## src/rtl/aes_serial_host_if.sv

```systemverilog
// Byte-serial bus between the host driver and the AES cipher core.
// Host drives the byte lanes and the three strobes; the core returns 16-bit words.
// master = host side, slave = core side.
interface aes_serial_host_if;
  logic [7:0]  data_out;
  logic [7:0]  key_out;
  logic        sig_in;
  logic        sig_sft;
  logic        sig_out;
  logic [15:0] word_in;

  modport master (
    output data_out,
    output key_out,
    output sig_in,
    output sig_sft,
    output sig_out,
    input  word_in
  );

  modport slave (
    input  data_out,
    input  key_out,
    input  sig_in,
    input  sig_sft,
    input  sig_out,
    output word_in
  );
endinterface

```

## src/rtl/aes_serial_host.sv

```systemverilog
// Host driver: loads a 128-bit block/key into the byte-serial AES core and reads back 8 words.
// Latency: done rises 78+WAIT_CYCLES edges after the edge that accepts start.
// No backpressure: start is taken only in IDLE and ignored otherwise; optional abort via AES_HOST_ABORT_EN.
module aes_serial_host #(
  parameter int unsigned WAIT_CYCLES = 4
) (
  input  logic         clk,
  input  logic         rst,
  input  logic         start,
`ifdef AES_HOST_ABORT_EN
  input  logic         abort,
`endif
  input  logic [127:0] block_in,
  input  logic [127:0] key_in,
  aes_serial_host_if.master core,
  output logic [127:0] block_out,
  output logic         busy,
  output logic         done
);

  localparam bit HAS_WAIT = (WAIT_CYCLES != 0);
  localparam logic [7:0] WAIT_LAST = (WAIT_CYCLES == 0) ? 8'd0 : 8'(WAIT_CYCLES - 1);

  typedef enum logic [3:0] {
    IDLE,
    LOAD,
    LGAP,
    SHIFT,
    SGAP,
    WAIT,
    OUT,
    OGAP,
    DONE
  } state_t;

  state_t        state;
  // Bytes 1..15 of the latched block/key; byte 0 goes straight to the lanes on accept.
  logic [119:0]  blk;
  logic [119:0]  key;
  logic [3:0]    byte_idx;
  logic [2:0]    word_idx;
  logic [7:0]    wait_cnt;
  // Words 0..6 collected so far; word 7 is appended directly on the way to block_out.
  logic [111:0]  shadow;

  // Sequencer: every output is set on the edge entering the state that presents it.
  always_ff @(posedge clk or posedge rst) begin
    if (rst) begin
      state         <= IDLE;
      blk           <= '0;
      key           <= '0;
      byte_idx      <= '0;
      word_idx      <= '0;
      wait_cnt      <= '0;
      shadow        <= '0;
      core.data_out <= '0;
      core.key_out  <= '0;
      core.sig_in   <= 1'b0;
      core.sig_sft  <= 1'b0;
      core.sig_out  <= 1'b0;
      block_out     <= '0;
      busy          <= 1'b0;
      done          <= 1'b0;
    end else begin
      // Strobes and done are single-cycle; only the entering transition raises them.
      core.sig_in  <= 1'b0;
      core.sig_sft <= 1'b0;
      core.sig_out <= 1'b0;
      done         <= 1'b0;
`ifdef AES_HOST_ABORT_EN
      if (abort && state != IDLE) begin
        state <= IDLE;
        busy  <= 1'b0;
      end else
`endif
      begin
        case (state)
          IDLE: begin
            if (start) begin
              blk           <= block_in[119:0];
              key           <= key_in[119:0];
              byte_idx      <= '0;
              core.data_out <= block_in[127:120];
              core.key_out  <= key_in[127:120];
              core.sig_in   <= 1'b1;
              busy          <= 1'b1;
              state         <= LOAD;
            end
          end
          LOAD: state <= LGAP;
          LGAP: begin
            if (byte_idx == 4'd15) begin
              wait_cnt <= '0;
              if (HAS_WAIT) begin
                state <= WAIT;
              end else begin
                word_idx     <= '0;
                core.sig_out <= 1'b1;
                state        <= OUT;
              end
            end else begin
              core.sig_sft <= 1'b1;
              state        <= SHIFT;
            end
          end
          SHIFT: state <= SGAP;
          SGAP: begin
            byte_idx      <= byte_idx + 4'd1;
            core.data_out <= blk[119:112];
            core.key_out  <= key[119:112];
            blk           <= {blk[111:0], 8'h00};
            key           <= {key[111:0], 8'h00};
            core.sig_in   <= 1'b1;
            state         <= LOAD;
          end
          WAIT: begin
            if (wait_cnt == WAIT_LAST) begin
              word_idx     <= '0;
              core.sig_out <= 1'b1;
              state        <= OUT;
            end else begin
              wait_cnt <= wait_cnt + 8'd1;
            end
          end
          OUT: state <= OGAP;
          OGAP: begin
            // The core presents the word during the gap following its sig_out pulse.
            shadow <= {shadow[95:0], core.word_in};
            if (word_idx == 3'd7) begin
              block_out <= {shadow, core.word_in};
              done      <= 1'b1;
              state     <= DONE;
            end else begin
              word_idx     <= word_idx + 3'd1;
              core.sig_out <= 1'b1;
              state        <= OUT;
            end
          end
          DONE: begin
            busy  <= 1'b0;
            state <= IDLE;
          end
          default: begin
            busy  <= 1'b0;
            state <= IDLE;
          end
        endcase
      end
    end
  end

endmodule
```

## src/flat_wrapper.sv

```systemverilog
// flat-port wrapper written by rule: the top's interface ports become plain ports
module aes_serial_host_flat 
#(
  parameter int unsigned WAIT_CYCLES = 4
)
  (clk, rst, start, block_in, key_in, block_out, busy, done, core_data_out, core_key_out, core_sig_in, core_sig_sft, core_sig_out, core_word_in);
  aes_serial_host_if core_i ();
  input  logic clk;
  input  logic rst;
  input  logic start;
  input  logic [127:0] block_in;
  input  logic [127:0] key_in;
  output logic [127:0] block_out;
  output logic busy;
  output logic done;
  output wire logic [$bits(core_i.data_out)-1:0] core_data_out;
  output wire logic [$bits(core_i.key_out)-1:0] core_key_out;
  output wire logic [$bits(core_i.sig_in)-1:0] core_sig_in;
  output wire logic [$bits(core_i.sig_sft)-1:0] core_sig_sft;
  output wire logic [$bits(core_i.sig_out)-1:0] core_sig_out;
  input wire logic [$bits(core_i.word_in)-1:0] core_word_in;
  assign core_data_out = core_i.data_out;
  assign core_key_out = core_i.key_out;
  assign core_sig_in = core_i.sig_in;
  assign core_sig_sft = core_i.sig_sft;
  assign core_sig_out = core_i.sig_out;
  assign core_i.word_in = core_word_in;
  aes_serial_host #(.WAIT_CYCLES(WAIT_CYCLES)) u_core (.clk(clk), .rst(rst), .start(start), .block_in(block_in), .key_in(key_in), .core(core_i), .block_out(block_out), .busy(busy), .done(done));
endmodule
```

## config.mk

```make
export PLATFORM = ihp-sg13g2
export DESIGN_NAME = aes_serial_host_flat
export DESIGN_NICKNAME = d
export VERILOG_FILES = /design/src/rtl/aes_serial_host_if.sv /design/src/rtl/aes_serial_host.sv /design/src/flat_wrapper.sv
export SDC_FILE = /design/constraint.sdc
export NUM_CORES = 1
export LEC_CHECK = 0
export ABC_AREA = 1
export BUFFER_PORTS_ARGS = -buffer_cell sg13g2_buf_2
export CORE_MARGIN = 24
export CORE_UTILIZATION = 40
export CTS_CLUSTER_DIAMETER = 80
export DETAILED_ROUTE_END_ITERATION = 10
export GPL_TIMING_DRIVEN = 0
export HOLD_SLACK_MARGIN = 0.08
export PLACE_DENSITY = 0.61
export SETUP_SLACK_MARGIN = 0.02
export SLEW_MARGIN = 15
export SYNTH_ARGS = -nofsm -noshare
export SYNTH_HDL_FRONTEND = slang
export SYNTH_SLANG_ARGS = --single-unit
```

## constraint.sdc

```tcl
create_clock -name clk -period 10.85 [get_ports clk]
set_clock_uncertainty 0.1 [all_clocks]
set_input_delay 1.085 -clock clk [delete_from_list [all_inputs] [get_ports clk]]
set_output_delay 1.085 -clock clk [all_outputs]
set_load 0.1 [all_outputs]
```

==> results of run 1 <==
==> through the flow <==
| stage | TNS (ps) | instance area, um2 |
|---|---|---|
| 2_1_floorplan | 0 | 42500 |
| 3_3_place_gp | -1250930 | 46300 |
| 3_5_place_dp | 0 | 48300 |
| 4_1_cts | 0 | 52800 |
| 5_1_grt | 0 | 52800 |
| 6_report | 0 | 52800 |
==> critical path: cells and delay by family, from the launching register on <==
family | cells | cell delay, ps
multiplexers | 1 | 230
flip-flops | 1 | 180
buffers and inverters | 10 | 1920
AND/OR/NAND/NOR | 4 | 160
==> Yosys cell counts <==
master | number | area share [%]
a21oi_1 | 369 | 7.9
a22oi_1 | 121 | 3.1
buf_1 | 19 | 0.32
buf_16 | 5 | 0.53
buf_2 | 37 | 0.79
buf_4 | 78 | 2.7
buf_8 | 48 | 2.7
dfrbpq_1 | 520 | 60
inv_1 | 268 | 3.4
inv_2 | 1 | 0.017
inv_4 | 1 | 0.026
inv_8 | 2 | 0.085
mux2_1 | 18 | 0.77
nand2_1 | 263 | 4.5
nand2_2 | 15 | 0.38
nand2b_1 | 6 | 0.13
nand3_1 | 132 | 2.8
nand3b_1 | 1 | 0.030
nand4_1 | 2 | 0.051
nor2_1 | 252 | 4.3
nor2_2 | 5 | 0.13
nor2b_1 | 1 | 0.021
nor3_1 | 4 | 0.085
nor3_2 | 2 | 0.077
o21ai_1 | 240 | 5.1
xor2_1 | 2 | 0.068
==> cell families after synthesis <==
logic type / Yosys count
multiplexers: 18
XOR/XNOR: 2
AND/OR/NAND/NOR: 683
flip-flops: 520
buffers and inverters: 459
AO/OA/AOI/OAI: 730
==> routing by layer <==
| layer | share of wire [%] | track usage, % | wire [um] |
|---|---|---|---|
| Metal5 | 0.062 | 0 | 72 |
| Metal4 | 3.2 | 0.364 | 3630 |
| Metal3 | 47 | 17.7 | 53900 |
| Metal2 | 50 | 24.9 | 57700 |
==> sequential cells by signal, indices dropped and copies added, names as in the netlist, 3 cells and up <==
name	flops
u_core.byte_idx	4
u_core.state	4
u_core.blk	120
u_core.core.data_out	8
u_core.word_idx	3
u_core.key	120
u_core.block_out	128
u_core.shadow	112
u_core.core.key_out	8
u_core.wait_cnt	8
==> final timing paths <==
path | startpoint | end | slack, ps | depth (start not counted)
worst min-delay path | u_core.shadow[89] | u_core.shadow[105] | 180 | 2
worst max-delay path | u_core.state[2] | u_core.block_out[0] | 8140 | 15
min in group asynchronous | rst | u_core.state[2] | 1380 | 4
worst max register to register | u_core.state[2] | u_core.block_out[0] | 8140 | 15
worst min register to register | u_core.shadow[89] | u_core.shadow[105] | 180 | 2
max in group asynchronous | rst | u_core.key[116] | 8520 | 7
==> power groups by stage <==
stage / registers [mW] / logic [mW] / clock network (mW)
global placement: 3.80 / 1.60 / 0
detailed placement: 3.68 / 1.76 / 0
floorplan: 3.88 / 1.01 / 0
finish: 3.67 / 1.79 / 1.97
global route: 3.70 / 1.96 / 2.04
CTS: 3.66 / 1.78 / 1.97
==> cell type report <==
class,count,area share (%)
multi-input combinational,1433,23.7
timing repair buffer,692,11.0
sequential,520,48.2
clock inverter,5,0.0550
buffer,187,5.61
inverter,272,2.86
clock buffer,101,8.59
==> impl_metrics.csv, run 1 <==
group,metric,value,unit
hold_path,hold_class,"reg -> reg",
placed_design,port-buffer-count,423,
clock_network,cts_tree,"done",
clock_network,post-cts-setup-buffers,0,
pwr,powerDensity,141,nW/um2
critical_path,slowest_delay,480,ps
final_layout,final_cell_mix,"520 x dfrbpq_1, 460 x buf_2, 369 x a21oi_1",
clock_network,cts.sinks,520,
route,first_pass_iters,5,
global_routing,gr-total-overflow,0,
pwr,switchingPower,1.97,mW
yosys,yosys.area_share.simple,12.5,%
final_layout,regArea,25500,um2
timing,period_minus_slack,2710,ps
clock_network,htreeDepth,4,
die,die_x,374,um
final_layout,final_common_cell,"dfrbpq_1",
die,start_util,40.6,%
timing,max_freq,368,MHz
pwr,intPower,5.45,mW
timing,fin_crit_sh,25.0,%
pwr,p_total,7.43,mW
yosys,synth_area,42500,um2
yosys,synth-seq-area-share,60.0,%
critical_path,worstPathCellList,"buf_8 -> buf_1 -> inv_4 -> nor2_2 -> nand2_2 -> nor2_2 -> buf_2 -> nand2_2 -> buf_8 -> buf_1 -> buf_16 -> buf_1 -> buf_16 -> buf_1 -> mux2_1",
yosys,synth_xor_area_share,0.0684,%
outcome,outcome,"finished, violations left",
final_layout,fin_nets,3466,
final_layout,layout.cells.non_filler,3210,
outcome,violations,"max-fanout violations",
global_routing,grt_use_total,10.6,%
yosys,syn_nets,2687,
critical_path,critPathMaxFanout,8,
critical_path,cp_common_cell,"buf_1",
timing,grt_setup_unrepaired,"no",
timing,hold_ws,179,ps
yosys,synth_compound_area_share,16.1,%
yosys,synthMuxAreaShare,0.769,%
route,drc,0,
timing,setup_violations,0,
die,taps,0,
route,wl,115000,um
final_layout,diodes,0,
final_layout,syn_to_final_growth,24.4,%
clock_network,cts_resized,0,
pwr,irDropWorstVdd,2.16,mV
die,die_area,140000,um2
clock_network,clk_latency,340,ps
critical_path,crit_slowest_cell,"buf_1",
final_layout,drive_above_1_share,22.4,%
pwr,p_seq_share,49.4,%
timing,worst_slew_pin_slew,613,ps
final_layout,utilization,50.5,%
timing,fin_ws,8140,ps
critical_path,crit_type,"reg -> reg",
critical_path,required,10970,ps
timing,finalHoldViolations,0,
yosys,syn_inst,2412,
timing,relSlewSlack,75.6,%
clock_network,cts_buffers,85,
yosys,avgSynthCellArea,17.6,um2
timing,drv_fanout,1,
route,vias,19900,
route,drt_first_iter_violations,1136,
global_routing,grt_pass1_vias,21200,
yosys,synth_comb_area_leader,"compound AO/OA/AOI/OAI gates",
global_routing,antenna_found_initial,0,
flow_run,maxCapViolCount,0,
route,wl_per_cell,35.9,um
global_routing,grt_pass1_wl,166000,um
pwr,power_frac_clock,26.5,%
critical_path,cp-end-kind,"flop",
die,die_y,374,um
clock_network,cts_max_path_buffers,3,
pwr,combPwrFrac,24.1,%
pwr,p_leak,3610,nW
die,core,105000,um2
pwr,swShare,26.5,%
final_layout,fillCellCount,5888,
yosys,ys_ff_latch,520,
critical_path,cp.arrival,2830,ps
placed_design,place.gp.congestion,0.591,
clock_network,ctsHoldBuffers,0,
route,viasPerCell,6.21,
timing,maxSlewViolCount,0,
route,antenna_left,0,
placed_design,place_ws,8060,ps
global_routing,grt_max_degree,17,
clock_network,clk_pin_slew,20,ps
die,row_count,85,
die,ioPinCount,424,
final_layout,multi_input_area,12500,um2
placed_design,placed_cells,3103,
placed_design,hpwl,94600,um
critical_path,startpoint_type,"flop",
yosys,synthDistinctLibCells,26,
yosys,yosysWarnings,1,
clock_network,root_buffer,"buf_16",
No activity file was read; power rests on OpenSTA's default activity.
==> run 2: changes to the inputs <==
--- a/config.mk
+++ b/config.mk
@@ -13,7 +13,7 @@
 export DETAILED_ROUTE_END_ITERATION = 10
 export GPL_TIMING_DRIVEN = 0
 export HOLD_SLACK_MARGIN = 0.08
-export PLACE_DENSITY = 0.61
+export PLACE_DENSITY = 0.58
 export SETUP_SLACK_MARGIN = 0.02
 export SLEW_MARGIN = 15
 export SYNTH_ARGS = -nofsm -noshare
==> constraint.sdc (replaced) <==
create_clock -name clk -period 2.5 [get_ports clk]
set_clock_uncertainty 0.1 [all_clocks]
set_input_delay 0.25 -clock clk [delete_from_list [all_inputs] [get_ports clk]]
set_output_delay 0.25 -clock clk [all_outputs]
set_load 0.1 [all_outputs]
==> run 2 against run 1 <==
The flow still finishes with violations (max-fanout violations). Sequential share of layout area decreased by 3.7 points. Setup slack got worse by 7900 ps. Combinational power increased to 4.5 times the previous value. First-iteration DRC count increased by 8.2%. Die area unchanged. Utilization increased by 4.2 points. Maximum frequency increased by 20%. Cell area increased by 8.4%. Clock power increased to 4.3 times the previous value. Global-route usage increased by 0.86 points. Via count increased by 7.5%.
==> impl_metrics.csv, run 2 (synthesis gave the netlist of run 1 again) <==
group,metric,value,unit
outcome,violations,"max-fanout violations",
route,first_pass_iters,5,
clock_network,cts_max_path_buffers,3,
timing,setup_violations,0,
global_routing,gr-total-overflow,0,
clock_network,cts_tree,"done",
die,die_y,374,um
timing,finalSetupTns,0,ps
route,viasPerCell,6.17,
route,wl_per_cell,35.9,um
timing,finalHoldViolations,0,
critical_path,crit_path_start,"u_core.state[2]",
critical_path,crit_path_end,"u_core.block_out[4]",
final_layout,final_cell_mix,"520 x dfrbpq_1, 465 x buf_2, 369 x a21oi_1",
timing,grt_setup_unrepaired,"no",
final_layout,final_common_cell,"dfrbpq_1",
critical_path,critPathMaxFanout,8,
timing,max_freq,442,MHz
critical_path,cp.arrival,2380,ps
placed_design,hpwl,95600,um
die,taps,0,
pwr,powerDensity,568,nW/um2
timing,maxSlewViolCount,0,
final_layout,utilization,54.8,%
global_routing,antenna_found_initial,0,
final_layout,top_register,"u_core.block_out",
final_layout,diodes,0,
placed_design,place.gp.congestion,0.593,
route,drt_first_iter_violations,1229,
placed_design,place_area,48300,um2
final_layout,layout.cells.non_filler,3477,
route,vias,21400,
die,die_area,140000,um2
clock_network,htreeDepth,4,
timing,fin_crit_sh,90.5,%
hold_path,hold_class,"reg -> reg",
clock_network,clk_pin_slew,20,ps
clock_network,cts.sinks,520,
flow_run,maxCapViolCount,0,
final_layout,largest_register_ffs,128,
critical_path,crit_slowest_cell,"buf_2",
critical_path,cp-end-kind,"flop",
global_routing,grt_pass1_wl,179000,um
route,antenna_left,0,
die,ioPinCount,424,
die,die_x,374,um
hold_path,min_from,"u_core.shadow[4]",
die,start_util,40.6,%
final_layout,syn_to_final_growth,34.8,%
route,wl,125000,um
timing,worst_slew_pin_slew,538,ps
critical_path,crit_type,"reg -> reg",
placed_design,placed_cells,3102,
final_layout,fin_nets,3736,
outcome,outcome,"finished, violations left",
global_routing,grt_use_total,11.4,%
route,drc,0,
timing,drv_fanout,1,
clock_network,root_buffer,"buf_16",
critical_path,r2r_setup_slack,240,ps
clock_network,post-cts-setup-buffers,0,
critical_path,startpoint_type,"flop",
placed_design,port-buffer-count,423,
critical_path,timing.reg2reg.worst_path_depth,15,
final_layout,fillCellCount,5473,
global_routing,grt_max_degree,17,
critical_path,rr_endpoint,"u_core.block_out[4]",
die,core,105000,um2
global_routing,grt_pass1_vias,22700,
final_layout,drive_above_1_share,20.8,%
die,row_count,85,
critical_path,cp_common_cell,"buf_2",
timing,period_minus_slack,2260,ps
timing,relSlewSlack,78.6,%
pwr,p_leak,3450,nW
critical_path,worstPathCellList,"buf_8 -> buf_2 -> inv_4 -> nor2_2 -> nand2_2 -> nor2_2 -> buf_2 -> nand2_2 -> buf_8 -> buf_2 -> buf_16 -> buf_2 -> buf_16 -> buf_1 -> mux2_1",
clock_network,cts_buffers,84,
critical_path,reg2reg_from,"u_core.state[2]",
critical_path,required,2620,ps
final_layout,reg_top3,"u_core.block_out x128, u_core.blk x120, u_core.key x120",
final_layout,final_area,57200,um2
pwr,irDropWorstVdd,10.9,mV
clock_network,clk_latency,340,ps
critical_path,slowest_delay,270,ps
-- run 2: cell type report --
class	count	area, um2	area share, %
buffer	187	2960	5.18
sequential	520	25500	44.5
clock buffer	100	4510	7.89
clock inverter	2	10.9	0.0190
multi-input combinational	1433	12500	21.9
timing repair buffer	963	10200	17.9
inverter	272	1530	2.67
-- run 2: routing by layer --
layer	global-route usage, %	wire length [um]
Metal4	1.23	6100
Metal5	0	87
Metal3	18.8	57600
Metal2	26.5	61100
-- run 2: stage by stage --
step	setup WS [ps]	power (mW)	hold WS, ps
after floorplan	800	20.9	164
after global placement	-339	23.0	177
after detailed placement	-343	23.7	176
after CTS	61.1	32.4	80.5
after global routing	94.7	33.8	191
final	237	32.5	183
-- run 2: what timing repair did --
action | 4_1_cts | 5_1_grt
setup endpoints to repair | 76 | 38
gates resized for setup | 3 | 2
endpoints found under the hold margin | 288 | 2
hold buffers | 271 | 2
-- run 2: worst min path at each step --
stage | slack [ps] | end | cells past startpoint
after floorplan | 160 | u_core.byte_idx[1] | 2
after global placement | 180 | u_core.byte_idx[1] | 2
after detailed placement | 180 | u_core.shadow[21] | 2
after CTS | 80 | u_core.blk[111] | 3
after global routing | 190 | u_core.shadow[63] | 2
final | 180 | u_core.shadow[20] | 2
-- run 2: critical path: cells and delay by family (launching register included) --
kind	cells	cell delay [ps]
AND/OR/NAND/NOR	4	170
flip-flops	1	180
buffers and inverters	10	1460
multiplexers	1	220
-- run 2: where the power goes --
| group | internal [mW] | switching [mW] | total (mW) |
|---|---|---|---|
| combinational | 2.99 | 5.14 | 8.13 |
| sequential | 15.1 | 0.812 | 15.9 |
| clock | 5.77 | 2.72 | 8.50 |
